`src/rtl/cacheline_mem_scheduler_if.sv`:
```
// Cacheline port bundle: I-cache, D-cache and physical-memory sides.
// The scheduler takes the slave view; the surrounding system takes master.
interface cacheline_mem_scheduler_if #(
  parameter int s_offset = 4,
  parameter int size     = (2**s_offset)*8
);
  logic [31:0]     i_pmem_address;
  logic            i_pmem_read;
  logic [size-1:0] i_pmem_rdata;
  logic            i_pmem_resp;

  logic [31:0]     d_pmem_address;
  logic            d_pmem_read;
  logic            d_pmem_write;
  logic [size-1:0] d_pmem_wdata;
  logic [size-1:0] d_pmem_rdata;
  logic            d_pmem_resp;

  logic [size-1:0] pmem_rdata_c;
  logic            pmem_resp_c;
  logic [31:0]     pmem_address_c;
  logic            pmem_read_c;
  logic            pmem_write_c;
  logic [size-1:0] pmem_wdata_c;

  modport slave (
    input  i_pmem_address, i_pmem_read,
    output i_pmem_rdata, i_pmem_resp,
    input  d_pmem_address, d_pmem_read,
    input  d_pmem_write, d_pmem_wdata,
    output d_pmem_rdata, d_pmem_resp,
    input  pmem_rdata_c, pmem_resp_c,
    output pmem_address_c, pmem_read_c,
    output pmem_write_c, pmem_wdata_c
  );

  modport master (
    output i_pmem_address, i_pmem_read,
    input  i_pmem_rdata, i_pmem_resp,
    output d_pmem_address, d_pmem_read,
    output d_pmem_write, d_pmem_wdata,
    input  d_pmem_rdata, d_pmem_resp,
    output pmem_rdata_c, pmem_resp_c,
    input  pmem_address_c, pmem_read_c,
    input  pmem_write_c, pmem_wdata_c
  );
endinterface

```
`src/rtl/cacheline_mem_scheduler.sv`:
```
// Shares one memory cacheline port between I-cache and D-cache.
// Commands are latched at grant; a counter bounds how long I can starve.
module cacheline_mem_scheduler #(
  parameter int s_offset   = 4,
  parameter int size       = (2**s_offset)*8,
  parameter int STARVE_MAX = 4
) (
  input logic                     clk,
  input logic                     rst,
  cacheline_mem_scheduler_if.slave bus
);

  typedef enum logic [1:0] {
    IDLE,
    I_BUSY,
    D_BUSY
  } state_e;

  localparam logic [3:0] SMAX = 4'(STARVE_MAX);

  state_e          state_q, state_d;
  logic [3:0]      cnt_q, cnt_d;
  logic [31:0]     addr_q, addr_d;
  logic            rd_q, rd_d;
  logic            wr_q, wr_d;
  logic [size-1:0] wd_q, wd_d;

  logic i_req;
  logic d_req;
  logic d_win;
  logic i_own;
  logic d_own;

  assign i_req = bus.i_pmem_read;
  assign d_req = bus.d_pmem_read | bus.d_pmem_write;
  assign d_win = d_req & (~i_req | (cnt_q < SMAX));
  assign i_own = (state_q == I_BUSY);
  assign d_own = (state_q == D_BUSY);

  // Grant arbitration, command latching and release on memory response
  always_comb begin
    state_d = state_q;
    cnt_d   = cnt_q;
    addr_d  = addr_q;
    rd_d    = rd_q;
    wr_d    = wr_q;
    wd_d    = wd_q;
    unique case (state_q)
      IDLE: begin
        if (d_win) begin
          state_d = D_BUSY;
          addr_d  = bus.d_pmem_address;
          rd_d    = bus.d_pmem_read;
          wr_d    = bus.d_pmem_write & ~bus.d_pmem_read;
          wd_d    = bus.d_pmem_wdata;
          if (!i_req)
            cnt_d = '0;
          else if (cnt_q < SMAX)
            cnt_d = cnt_q + 4'd1;
        end else if (i_req) begin
          state_d = I_BUSY;
          addr_d  = bus.i_pmem_address;
          rd_d    = 1'b1;
          wr_d    = 1'b0;
          cnt_d   = '0;
        end
      end
      I_BUSY, D_BUSY: begin
        if (bus.pmem_resp_c) begin
          state_d = IDLE;
          rd_d    = 1'b0;
          wr_d    = 1'b0;
        end
      end
      default: begin
        state_d = IDLE;
        rd_d    = 1'b0;
        wr_d    = 1'b0;
      end
    endcase
  end

  // State and memory-side command registers; reset abandons any transaction
  always_ff @(posedge clk or posedge rst) begin
    if (rst) begin
      state_q <= IDLE;
      cnt_q   <= '0;
      addr_q  <= '0;
      rd_q    <= 1'b0;
      wr_q    <= 1'b0;
      wd_q    <= '0;
    end else begin
      state_q <= state_d;
      cnt_q   <= cnt_d;
      addr_q  <= addr_d;
      rd_q    <= rd_d;
      wr_q    <= wr_d;
      wd_q    <= wd_d;
    end
  end

  assign bus.pmem_address_c = addr_q;
  assign bus.pmem_read_c    = rd_q;
  assign bus.pmem_write_c   = wr_q;
  assign bus.pmem_wdata_c   = wd_q;

  // Responses reach only the owner, and only while it still asks
  assign bus.i_pmem_resp  = i_own & bus.pmem_resp_c & bus.i_pmem_read;
  assign bus.d_pmem_resp  = d_own & bus.pmem_resp_c & d_req;
  assign bus.i_pmem_rdata = i_own ? bus.pmem_rdata_c : '0;
  assign bus.d_pmem_rdata = d_own ? bus.pmem_rdata_c : '0;

endmodule

```
`src/flat_wrapper.sv`:
```
// flat-port wrapper written by rule: the top's interface ports become plain ports
module cacheline_mem_scheduler_flat 
#(
  parameter int s_offset   = 4,
  parameter int size       = (2**s_offset)*8,
  parameter int STARVE_MAX = 4
)
  (clk, rst, bus_i_pmem_address, bus_i_pmem_read, bus_i_pmem_rdata, bus_i_pmem_resp, bus_d_pmem_address, bus_d_pmem_read, bus_d_pmem_write, bus_d_pmem_wdata, bus_d_pmem_rdata, bus_d_pmem_resp, bus_pmem_rdata_c, bus_pmem_resp_c, bus_pmem_address_c, bus_pmem_read_c, bus_pmem_write_c, bus_pmem_wdata_c);
  cacheline_mem_scheduler_if #(.s_offset(s_offset), .size(size)) bus_i ();
  input logic clk;
  input logic rst;
  input wire logic [$bits(bus_i.i_pmem_address)-1:0] bus_i_pmem_address;
  input wire logic [$bits(bus_i.i_pmem_read)-1:0] bus_i_pmem_read;
  output wire logic [$bits(bus_i.i_pmem_rdata)-1:0] bus_i_pmem_rdata;
  output wire logic [$bits(bus_i.i_pmem_resp)-1:0] bus_i_pmem_resp;
  input wire logic [$bits(bus_i.d_pmem_address)-1:0] bus_d_pmem_address;
  input wire logic [$bits(bus_i.d_pmem_read)-1:0] bus_d_pmem_read;
  input wire logic [$bits(bus_i.d_pmem_write)-1:0] bus_d_pmem_write;
  input wire logic [$bits(bus_i.d_pmem_wdata)-1:0] bus_d_pmem_wdata;
  output wire logic [$bits(bus_i.d_pmem_rdata)-1:0] bus_d_pmem_rdata;
  output wire logic [$bits(bus_i.d_pmem_resp)-1:0] bus_d_pmem_resp;
  input wire logic [$bits(bus_i.pmem_rdata_c)-1:0] bus_pmem_rdata_c;
  input wire logic [$bits(bus_i.pmem_resp_c)-1:0] bus_pmem_resp_c;
  output wire logic [$bits(bus_i.pmem_address_c)-1:0] bus_pmem_address_c;
  output wire logic [$bits(bus_i.pmem_read_c)-1:0] bus_pmem_read_c;
  output wire logic [$bits(bus_i.pmem_write_c)-1:0] bus_pmem_write_c;
  output wire logic [$bits(bus_i.pmem_wdata_c)-1:0] bus_pmem_wdata_c;
  assign bus_i.i_pmem_address = bus_i_pmem_address;
  assign bus_i.i_pmem_read = bus_i_pmem_read;
  assign bus_i_pmem_rdata = bus_i.i_pmem_rdata;
  assign bus_i_pmem_resp = bus_i.i_pmem_resp;
  assign bus_i.d_pmem_address = bus_d_pmem_address;
  assign bus_i.d_pmem_read = bus_d_pmem_read;
  assign bus_i.d_pmem_write = bus_d_pmem_write;
  assign bus_i.d_pmem_wdata = bus_d_pmem_wdata;
  assign bus_d_pmem_rdata = bus_i.d_pmem_rdata;
  assign bus_d_pmem_resp = bus_i.d_pmem_resp;
  assign bus_i.pmem_rdata_c = bus_pmem_rdata_c;
  assign bus_i.pmem_resp_c = bus_pmem_resp_c;
  assign bus_pmem_address_c = bus_i.pmem_address_c;
  assign bus_pmem_read_c = bus_i.pmem_read_c;
  assign bus_pmem_write_c = bus_i.pmem_write_c;
  assign bus_pmem_wdata_c = bus_i.pmem_wdata_c;
  cacheline_mem_scheduler #(.s_offset(s_offset), .size(size), .STARVE_MAX(STARVE_MAX)) u_core (.clk(clk), .rst(rst), .bus(bus_i));
endmodule
```
`config.mk`:
```
export PLATFORM = ihp-sg13g2
export DESIGN_NAME = cacheline_mem_scheduler_flat
export DESIGN_NICKNAME = d
export VERILOG_FILES = /design/src/rtl/cacheline_mem_scheduler_if.sv /design/src/rtl/cacheline_mem_scheduler.sv /design/src/flat_wrapper.sv
export SDC_FILE = /design/constraint.sdc
export NUM_CORES = 1
export LEC_CHECK = 0
export BUFFER_PORTS_ARGS = -buffer_cell sg13g2_buf_2
export CAP_MARGIN = 30
export CORE_AREA = 25 25 233 236
export CTS_CLUSTER_SIZE = 4
export DETAILED_ROUTE_END_ITERATION = 16
export DIE_AREA = 0 0 258 261
export GPL_ROUTABILITY_DRIVEN = 0
export MAX_ROUTING_LAYER = Metal4
export PLACE_DENSITY = 0.77
export SLEW_MARGIN = 30
export SYNTH_ARGS = -nofsm -noshare
export SYNTH_HDL_FRONTEND = slang
export SYNTH_SLANG_ARGS = --single-unit
```
`constraint.sdc`:
```
create_clock -name clk -period 2.9 [get_ports clk]
set_input_delay 0.145 -clock clk [delete_from_list [all_inputs] [get_ports clk]]
set_output_delay 0.145 -clock clk [all_outputs]
set_load 0.01 [all_outputs]
```
==> qor.yml, run 1 <==
drt:
  route.metal3.wl_mm: 34.78
  metal4_length_mm: 3.910
  vias: 9721
  wl_metal2_mm: 36.74
  wl_mm: 75.43
  drtPass1Iterations: 5
  drt-wirelength-per-cell_um: 44.87
  drt_iter0_markers: 828
  drc: 0
  vias_per_cell: 5.783
  drtAntennaViolNets: 0
timing:
  tightest_slew_ns: 0.5352
  drv_slew: 0
  setup_viol: 0
  max-slew-margin-rel: 0.7866
  drv_fanout: 1
  fin_worst_skew_ns: 0.01091
  fin_tns_setup_ns: 0
  finalHoldViolations: 0
  finalCritPeriodShare: 0.6812
  fmax_mhz: 506.2
  rsz0062_at_grt: "no"
  fin_crit_ns: 1.975
outcome:
  run_status: "complete, but fails checks"
  violations: "fanout limit"
power_and_ir_drop:
  ir_drop_mv: 8.627
  p_comb_frac: 0.374
  p_int_uw: 8694
  switchingPower_uw: 3536
  p_leak_uw: 1.377
  seqPwrFrac: 0.425
  p_per_area_mw_per_mm2: 480.4
  p_clk_frac: 0.200
  swShare: 0.2891
worst_setup_path:
  r2r_end: "u_core.bus.pmem_wdata_c[59]$_DFFE_PP0P_"
  slowest_stage: "nor2b_1"
  rr_worst_depth: 6
  critPathMaxFanout: 8
  start_kind: "flip-flop"
  cp_cell_sequence: "nor2b_1 > buf_2 > buf_1 > buf_1 > and2_1 > buf_2"
  required_ns: 2.76
  crit_arrival_ns: 1.83
  slowest_delay_ns: 0.42
  critical_path_class: "flip-flop to output port"
  endpoint_kind: "output port"
  r2r_start: "u_core.state_q[0]$_DFFE_PP0P_"
  r2r_slack_ns: 1.07
logic_synthesis:
  syn_area_per_cell_um2: 21.61
  yosysWarnings: 1
  yosysSeqAreaShare: 0.5354
  yosysTopAreaCell: "dfrbpq_1"
  synthTopCellsByArea: "dfrbpq_1 (54%), mux2_1 (23%), and2_1 (15%)"
  syn_nets: 1033
  synth_top_area_frac: 0.5354
  ys_ff_latch: 167
  ys_types: 23
  syn_inst: 707
  netlist_area_mm2: 0.01528
layout:
  multi_input_area_mm2: 0.006142
  n_fill_cell: 2075
  drive_above_1_share: 0.4750
  fin_nets: 2001
  ff_latch_area_mm2: 0.008181
  area_growth_pct: 66.64
  final_area_mm2: 0.02546
clock_tree:
  cts_tree: "done"
  cts.sinks: 167
  clock_latency_ns: 0.38
  clockBufferDepth: 3
  clk_pin_slew_worst_paths_ns: 0.03
  post_cts_resized: 0
  numCtsBuffers: 49
  htree_levels: 5
  cts_root_buf: "buf_8"
floorplan:
  num_rows: 55
  taps: 0
  die_area_mm2: 0.06734
  die_h_um: 261
  fp.dieW_um: 258
  ios: 746
  coreArea_mm2: 0.04311
  start_util: 0.3545
min_path:
  hold_path.class: "primary input to flip-flop"
  holdPathStages: 3
  hp-start: "bus_d_pmem_read"
  hold_end: "u_core.bus.pmem_write_c$_DFFE_PP0P_"
run:
  drv_cap: 0
global_route:
  grt_pass1_wl_mm: 99.91
  grt_pass1_vias: 9980
  grt_max_degree: 17
  antenna_found_initial: 1
  grt.overflow.total: 0
  gr-usage-all-layers: 0.1945
placed_design:
  placed_area_mm2: 0.02181
  post-dp-hpwl_mm: 60.03
  io_buffers: 745
[cell type report]
class | count | share of cell area
Timing Repair Buffer | 972 | 0.3762
Sequential cell | 167 | 0.3213
Multi-Input combinational cell | 483 | 0.2412
Clock buffer | 49 | 0.05907
Clock inverter | 7 | 0.001496
Inverter | 2 | 0.0004988
Antenna cell | 1 | 0.0002138
[synth_stat cells (all sizes together)]
cell type	instances
and2	256
mux2	193
dfrbpq	167
buf	55
nand2	6
nand2b	4
nand3	4
nor2b	4
o21ai	4
a21o	2
a21oi	2
and3	2
inv	2
nor2	2
nand3b	1
nor3	1
nor4	1
or2	1
[routing by layer]
metal   vias to the layer above  share of wire  GRT usage
Metal5                        -              0          -
Metal4                        0          0.052    0.01014
Metal3                      440           0.46     0.2309
Metal2                     4872           0.49     0.3335
Metal1                     4409              -          -
[cell families (layout without fill, tap and decap cells)]
| kind of cell | after synthesis | in the layout | synth area share |
|---|---|---|---|
| other | 0 | 1 | 0 |
| buffers and inverters | 57 | 1030 | 0.06269 |
| AO/OA/AOI/OAI | 8 | 8 | 0.005224 |
| flip-flops | 167 | 167 | 0.5354 |
| multiplexers | 193 | 193 | 0.2292 |
| AND/OR/NAND/NOR | 282 | 282 | 0.1675 |
[power by group through the flow]
| stage | registers, uW | clock network (uW) | logic [uW] |
|---|---|---|---|
| after floorplan | 5270 | 0 | 2290 |
| after global placement | 5130 | 0 | 4250 |
| after detailed placement | 5140 | 0 | 4340 |
| after CTS | 5140 | 2420 | 4460 |
| after global routing | 5280 | 2560 | 4830 |
| final | 5200 | 2450 | 4580 |
[timing repair]
action                    CTS  global route
hold endpoints to repair  129             0
hold buffers              129             0
setup buffers               0             0
[state kept, by name, summed over array words and instances, names as in the netlist]
signal / count
u_core.bus.pmem_address_c: 32
u_core.bus.pmem_read_c: 1
u_core.bus.pmem_wdata_c: 128
u_core.bus.pmem_write_c: 1
u_core.cnt_q: 3
u_core.state_q: 2
[how the worst max path moves through the flow]
stage / start / endpoint / slack, ns
floorplan: rst / u_core.bus.pmem_address_c[0]$_DFFE_PP0P_ / 1.10
global placement: u_core.state_q[0]$_DFFE_PP0P_ / u_core.bus.pmem_wdata_c[7]$_DFFE_PP0P_ / 1.22
detailed placement: u_core.state_q[0]$_DFFE_PP0P_ / u_core.bus.pmem_wdata_c[5]$_DFFE_PP0P_ / 1.17
CTS: u_core.state_q[1]$_DFFE_PP0P_ / bus_d_pmem_rdata[52] / 0.94
global route: u_core.state_q[1]$_DFFE_PP0P_ / bus_d_pmem_rdata[120] / 0.75
finish: u_core.state_q[1]$_DFFE_PP0P_ / bus_d_pmem_rdata[120] / 0.92
[metrics by stage]
stage	setup WS [ns]	util	instances	hold WS, ns	total power [uW]
2_1_floorplan	1.101	-	707	0.2683	7560
6_report	0.9246	0.5907	1681	0.02695	12230
4_1_cts	0.9444	0.5905	1680	0.001521	12020
3_3_place_gp	1.218	0.5059	1495	0.2764	9381
5_1_grt	0.7533	0.5907	1681	0.009232	12670
3_5_place_dp	1.168	0.5059	1495	0.2864	9473
[worst max-delay path: cells and delay by family (launching register included)]
| family | cells | cell delay, ns |
|---|---|---|
| buffers and inverters | 4 | 0.66 |
| and+or+nand+nor | 2 | 0.57 |
| DFF | 1 | 0.23 |
[cells in the final DEF (no fill, tap or decap), drive strengths merged]
| master | count |
|---|---|
| nor2 | 2 |
| nor3 | 1 |
| o21ai | 4 |
| dlygate4sd3 | 129 |
| mux2 | 193 |
| nand3b | 1 |
| inv | 9 |
| nor2b | 4 |
| a21oi | 2 |
| nand2b | 4 |
| nand3 | 4 |
| antennanp | 1 |
| a21o | 2 |
| and2 | 256 |
| or2 | 1 |
| nand2 | 6 |
| buf | 892 |
| nor4 | 1 |
| dfrbpq | 167 |
| and3 | 2 |
Power figures use the tool's default switching activity.
==> run 2: changes to the inputs <==
==> constraint.sdc (replaced) <==
create_clock -name clk -period 1.6 [get_ports clk]
set_input_delay 0.08 -clock clk [delete_from_list [all_inputs] [get_ports clk]]
set_output_delay 0.08 -clock clk [all_outputs]
set_load 0.01 [all_outputs]
==> run 2 against run 1 <==
Net effect:
- the run still ends with fanout limit unresolved
- sequential power rose by 83%
- sequential share of layout area shrank 1.2 points
- setup slack got worse by 0.85 ns
- critical path depth increased by 1
- largest power group unchanged
- highest routed layer unchanged
- final area grew 3.9%
- via count is 5.2% higher
- global-route usage increased by 1.2 points
- critical path type is now flip-flop to flip-flop
- utilization grew 2.3 points
- clock power is 84% higher
==> qor.yml, run 2 (synthesis gave the netlist of run 1 again) <==
timing:
  finalHoldViolations: 0
  setup_viol: 0
  tightest_slew_ns: 0.2984
  drv_slew: 0
  fin_tns_setup_ns: 0
  drv_fanout: 1
  fin_crit_ns: 1.527
  fmax_mhz: 654.9
  finalCritPeriodShare: 0.9543
  max-slew-margin-rel: 0.8810
  worst_slack_ns: 0.07315
  fin_worst_skew_ns: 0.009644
placed_design:
  place_worst_setup_slack_ns: 0.3276
  io_buffers: 745
  place_inst: 1516
  post-dp-hpwl_mm: 60.09
global_route:
  grt_max_degree: 17
  antenna_found_initial: 0
  grt_pass1_wl_mm: 104.7
  gr-usage-all-layers: 0.2060
  grt_pass1_vias: 10220
  grt.overflow.total: 0
layout:
  drive_above_1_share: 0.4762
  area_growth_pct: 73.08
  largest_reg_flops: 128
  final_cell_mix: "buf_2 (774), and2_1 (256), mux2_1 (193)"
  postLayoutCoreUtil: 0.6135
  final_common_cell: "buf_2"
  fin_nets: 2066
  fin_cells: 1746
drt:
  drtAntennaViolNets: 0
  vias: 10230
  drc: 0
  vias_per_cell: 5.858
  drt-wirelength-per-cell_um: 46.12
  drtPass1Iterations: 5
  wl_mm: 80.53
  drt_iter0_markers: 985
power_and_ir_drop:
  total_power_uw: 22630
  p_leak_uw: 1.339
  p_per_area_mw_per_mm2: 855.5
  ir_drop_mv: 13.77
clock_tree:
  clock_latency_ns: 0.37
  htree_levels: 5
  cts.sinks: 167
  clockBufferDepth: 3
  cts_root_buf: "buf_8"
  numCtsBuffers: 49
  clk_pin_slew_worst_paths_ns: 0.03
  cts_tree: "done"
floorplan:
  fp.dieW_um: 258
  die_h_um: 261
  die_area_mm2: 0.06734
  coreArea_mm2: 0.04311
  start_util: 0.3545
  ios: 746
  taps: 0
  num_rows: 55
outcome:
  run_status: "complete, but fails checks"
  violations: "fanout limit"
worst_setup_path:
  cp_cell_sequence: "nand2_1 > nand2_1 > buf_2 > buf_2 > mux2_1 > dlygate4sd3_1 > mux2_1"
  cp_top_family: "buffers and inverters"
  required_ns: 1.85
  path_buf_inv: 3
  slowest_stage: "dlygate4sd3_1"
  critical_path_class: "flip-flop to flip-flop"
  start_kind: "flip-flop"
  crit_arrival_ns: 1.78
  critPathMaxFanout: 8
  endpoint_kind: "flip-flop"
  slowest_delay_ns: 0.38
run:
  drv_cap: 0
min_path:
  hold_path.class: "primary input to flip-flop"
==> run 2: cell types whose count changed in the layout (fill, tap and decap cells not counted), sizes merged <==
cell and delta:
dlygate4sd3 +44, buf +21
==> run 2: through the flow <==
| stage | instance area, um^2 | hold slack [ns] |
|---|---|---|
| after floorplan | 15290 | 0.2052 |
| after global placement | 22030 | 0.2714 |
| after detailed placement | 22030 | 0.2729 |
| after CTS | 26300 | 0.0005476 |
| after global routing | 26440 | 0.0002456 |
| final | 26450 | 0.01755 |
==> run 2: path summary, 6_finish.rpt <==
kind / start / endpoint / slack [ns] / depth (start not counted)
min reg2reg: u_core.bus.pmem_write_c$_DFFE_PP0P_ / u_core.bus.pmem_write_c$_DFFE_PP0P_ / 0.30 / 2
min: bus_i_pmem_read / u_core.cnt_q[1]$_DFFE_PP0P_ / 0.02 / 4
min in group asynchronous: rst / u_core.bus.pmem_wdata_c[49]$_DFFE_PP0P_ / 0.08 / 3
max reg2reg: u_core.cnt_q[2]$_DFFE_PP0P_ / u_core.bus.pmem_address_c[25]$_DFFE_PP0P_ / 0.07 / 7
max: u_core.cnt_q[2]$_DFFE_PP0P_ / u_core.bus.pmem_address_c[25]$_DFFE_PP0P_ / 0.07 / 7
max in group asynchronous: rst / u_core.bus.pmem_wdata_c[96]$_DFFE_PP0P_ / 0.98 / 5
==> run 2: cell type report <==
type                    instances  area, um^2
repair buffers               1037       10560
fillers                      2012       16660
multi-input cells             483        6145
inverters                       2       16.33
clock inverters                 7       38.10
diodes                          1       5.443
flip-flops and latches        167        8183
clock buffers                  49        1504
==> run 2: report_power, final <==
group          switching [uW]  internal, uW
clock                    1530          2980
sequential                985          8510
combinational            4110          4510
==> run 2: metal layers <==
layer	global-route usage	vias to the layer above	wire, um	part of all wire
Metal5	-	-	0	0
Metal4	0.02282	0	5851	0.073
Metal3	0.2282	570	34570	0.43
Metal2	0.3615	5123	40120	0.50
Metal1	-	4535	-	-
==> run 2: worst reg2reg max path, stage by stage (launching register included) <==
cell	delay (ns)
dfrbpq_1	0.19
nand2_1	0.13
nand2_1	0.07
buf_2	0.15
buf_2	0.19
mux2_1	0.19
dlygate4sd3_1	0.38
mux2_1	0.12
==> run 2: what timing repair did <==
action,4_1_cts,5_1_grt
hold buffers,167,6
setup buffers,0,0
hold endpoints to repair,152,6
gates resized for setup,0,22
endpoints found under the setup margin,1,174
==> run 3: changes to the inputs <==
--- a/config.mk
+++ b/config.mk
@@ -7,14 +7,15 @@
 export LEC_CHECK = 0
 export BUFFER_PORTS_ARGS = -buffer_cell sg13g2_buf_2
 export CAP_MARGIN = 30
-export CORE_AREA = 25 25 233 236
+export CORE_MARGIN = 25
+export CORE_UTILIZATION = 30
 export CTS_CLUSTER_SIZE = 4
 export DETAILED_ROUTE_END_ITERATION = 16
-export DIE_AREA = 0 0 258 261
 export GPL_ROUTABILITY_DRIVEN = 0
 export MAX_ROUTING_LAYER = Metal4
-export PLACE_DENSITY = 0.77
+export PLACE_DENSITY = 0.67
 export SLEW_MARGIN = 30
 export SYNTH_ARGS = -nofsm -noshare
 export SYNTH_HDL_FRONTEND = slang
 export SYNTH_SLANG_ARGS = --single-unit
+export TNS_END_PERCENT = 100
==> run 3 against run 2 <==
Net effect:
- the flow still finishes with violations (fanout limit)
- fmax fell by 1.5%
- combinational power down 2%
- register-to-register slack about the same
- utilization fell by 8.6 points
- via count fell by 4.6%
- critical path depth rose by 1
- sequential share of layout area about the same
- non-clock buffer count down 2
- die area increased by 13%
- clock-buffer cell count did not move
- sequential power down 2%
- critical endpoint is now u_core.bus.pmem_address_c[12]$_DFFE_PP0P_
==> qor.yml, run 3 (synthesis gave the netlist of run 1 again) <==
power_and_ir_drop:
  swShare: 0.2802
  ir_drop_mv: 6.249
  switchingPower_uw: 6220
  p_clk_frac: 0.199
  p_int_uw: 15980
  p_per_area_mw_per_mm2: 838.2
  p_leak_uw: 1.762
  seqPwrFrac: 0.420
  p_comb_frac: 0.382
drt:
  vias: 9758
  drt_iter0_markers: 613
  drtPass1Iterations: 4
  drc: 0
  metal4_length_mm: 3.042
  drtAntennaViolNets: 0
  wl_metal2_mm: 37.16
  wl_mm: 75.50
  drt-wirelength-per-cell_um: 43.27
  vias_per_cell: 5.592
  route.metal3.wl_mm: 35.30
global_route:
  grt.overflow.total: 0
  grt_pass1_vias: 9988
  gr-usage-all-layers: 0.1690
  grt_pass1_wl_mm: 98.47
  antenna_found_initial: 1
  grt_max_degree: 17
timing:
  tightest_slew_ns: 0.3186
  max-slew-margin-rel: 0.8729
  drv_fanout: 1
  fmax_mhz: 645.2
  worst_hold_slack_ns: 0.02570
  drv_slew: 0
  fin_tns_setup_ns: 0
  fin_worst_skew_ns: 0.005846
  setup_viol: 0
  fin_crit_ns: 1.550
  rsz0062_at_grt: "no"
  finalCritPeriodShare: 0.9687
  finalHoldViolations: 0
floorplan:
  fp.dieW_um: 275.7
  start_util: 0.3044
  taps: 0
  ios: 746
  die_h_um: 275.7
  num_rows: 59
  die_area_mm2: 0.07601
  coreArea_mm2: 0.05021
worst_setup_path:
  crit_arrival_ns: 1.80
  cp_cell_sequence: "dlygate4sd3_1 > buf_2 > or2_1 > nand2_1 > buf_2 > mux2_1 > dlygate4sd3_1 > mux2_1"
  slowest_stage: "dlygate4sd3_1"
  start_kind: "primary input"
  critPathMaxFanout: 7
  path_buf_inv: 4
  slowest_delay_ns: 0.39
  required_ns: 1.85
  critical_path_class: "primary input to flip-flop"
  endpoint_kind: "flip-flop"
  cp_top_family: "buffers and inverters"
clock_tree:
  cts_tree: "done"
  cts.sinks: 167
  clk_pin_slew_worst_paths_ns: 0.03
  clockBufferDepth: 3
  htree_levels: 5
  cts_root_buf: "buf_8"
  clock_latency_ns: 0.37
  numCtsBuffers: 49
layout:
  n_fill_cell: 2664
  final_common_cell: "buf_2"
  area_growth_pct: 73.31
  fin_nets: 2064
  final_cell_mix: "buf_2 (778), and2_1 (256), mux2_1 (193)"
  ff_latch_area_mm2: 0.008183
  drive_above_1_share: 0.4808
  largest_reg_flops: 128
  multi_input_area_mm2: 0.006149
outcome:
  run_status: "complete, but fails checks"
  violations: "fanout limit"
run:
  drv_cap: 0
placed_design:
  io_buffers: 745
  post-dp-hpwl_mm: 60.65
min_path:
  hold_path.class: "primary input to flip-flop"
-- run 3: cell count changes in the layout (fill, tap and decap cells not counted), sizes merged --
cell	before	now
dlygate4sd3	173	176
antennanp	1	2
buf	913	908
-- run 3: worst paths after layout --
kind | start | end | slack (ns) | cells past startpoint
max | bus_d_pmem_write | u_core.bus.pmem_address_c[12]$_DFFE_PP0P_ | 0.05 | 8
min | bus_i_pmem_address[25] | u_core.bus.pmem_address_c[25]$_DFFE_PP0P_ | 0.03 | 3
max reg2reg | u_core.cnt_q[2]$_DFFE_PP0P_ | u_core.bus.pmem_address_c[31]$_DFFE_PP0P_ | 0.07 | 6
min reg2reg | u_core.state_q[1]$_DFFE_PP0P_ | u_core.state_q[0]$_DFFE_PP0P_ | 0.29 | 1
max in group asynchronous | rst | u_core.bus.pmem_wdata_c[106]$_DFFE_PP0P_ | 1.08 | 4
min in group asynchronous | rst | u_core.bus.pmem_wdata_c[48]$_DFFE_PP0P_ | 0.12 | 3
-- run 3: metrics by stage --
step / util / setup slack (ns) / power [uW] / cells / cell area (um^2)
6_report: 0.5275 / 0.05001 / 22200 / 1745 / 26480
5_1_grt: 0.5274 / 0.004844 / 23130 / 1744 / 26480
4_1_cts: 0.5161 / 0.02861 / 21970 / 1711 / 25910
3_5_place_dp: 0.4384 / 0.2731 / 17270 / 1511 / 22010
3_3_place_gp: 0.4384 / 0.3438 / 17180 / 1511 / 22010
2_1_floorplan: - / 0.5820 / 13690 / 707 / 15290
-- run 3: worst reg2reg max path, stage delays in order (launching register included) --
cell and delay [ns]:
dfrbpq_1 0.20, nand2_1 0.09, nand2_1 0.22, buf_4 0.21, mux2_1 0.18, dlygate4sd3_1 0.40, mux2_1 0.12
-- run 3: cell type report --
class / instances / share of cell area
diodes: 2 / 0.0004111
clock inverters: 7 / 0.001439
repair buffers: 1035 / 0.3996
inverters: 2 / 0.0006166
clock buffers: 49 / 0.05680
flip-flops and latches: 167 / 0.3090
multi-input cells: 483 / 0.2322
-- run 3: routing by layer --
metal / GRT usage / vias up / part of all wire
Metal1: - / 4536 / -
Metal2: 0.2851 / 4843 / 0.49
Metal5: - / - / 0
Metal4: 0.005162 / 0 / 0.040
Metal3: 0.2068 / 379 / 0.47
-- run 3: power by group through the flow --
stage / clock, uW / combinational [uW] / sequential (uW)
2_1_floorplan: 0 / 4150 / 9530
3_3_place_gp: 0 / 7900 / 9270
3_5_place_dp: 0 / 8000 / 9270
4_1_cts: 4430 / 8250 / 9280
5_1_grt: 4650 / 8990 / 9490
6_report: 4410 / 8470 / 9320
-- run 3: what timing repair did --
item / 4_1_cts / 5_1_grt
setup endpoints to repair: 31 / 102
resized for setup: 3 / 19
hold buffers: 144 / 32
setup buffers: 0 / 0
pin swaps: 0 / 0
cloned: 0 / 0
hold endpoints to repair: 138 / 19
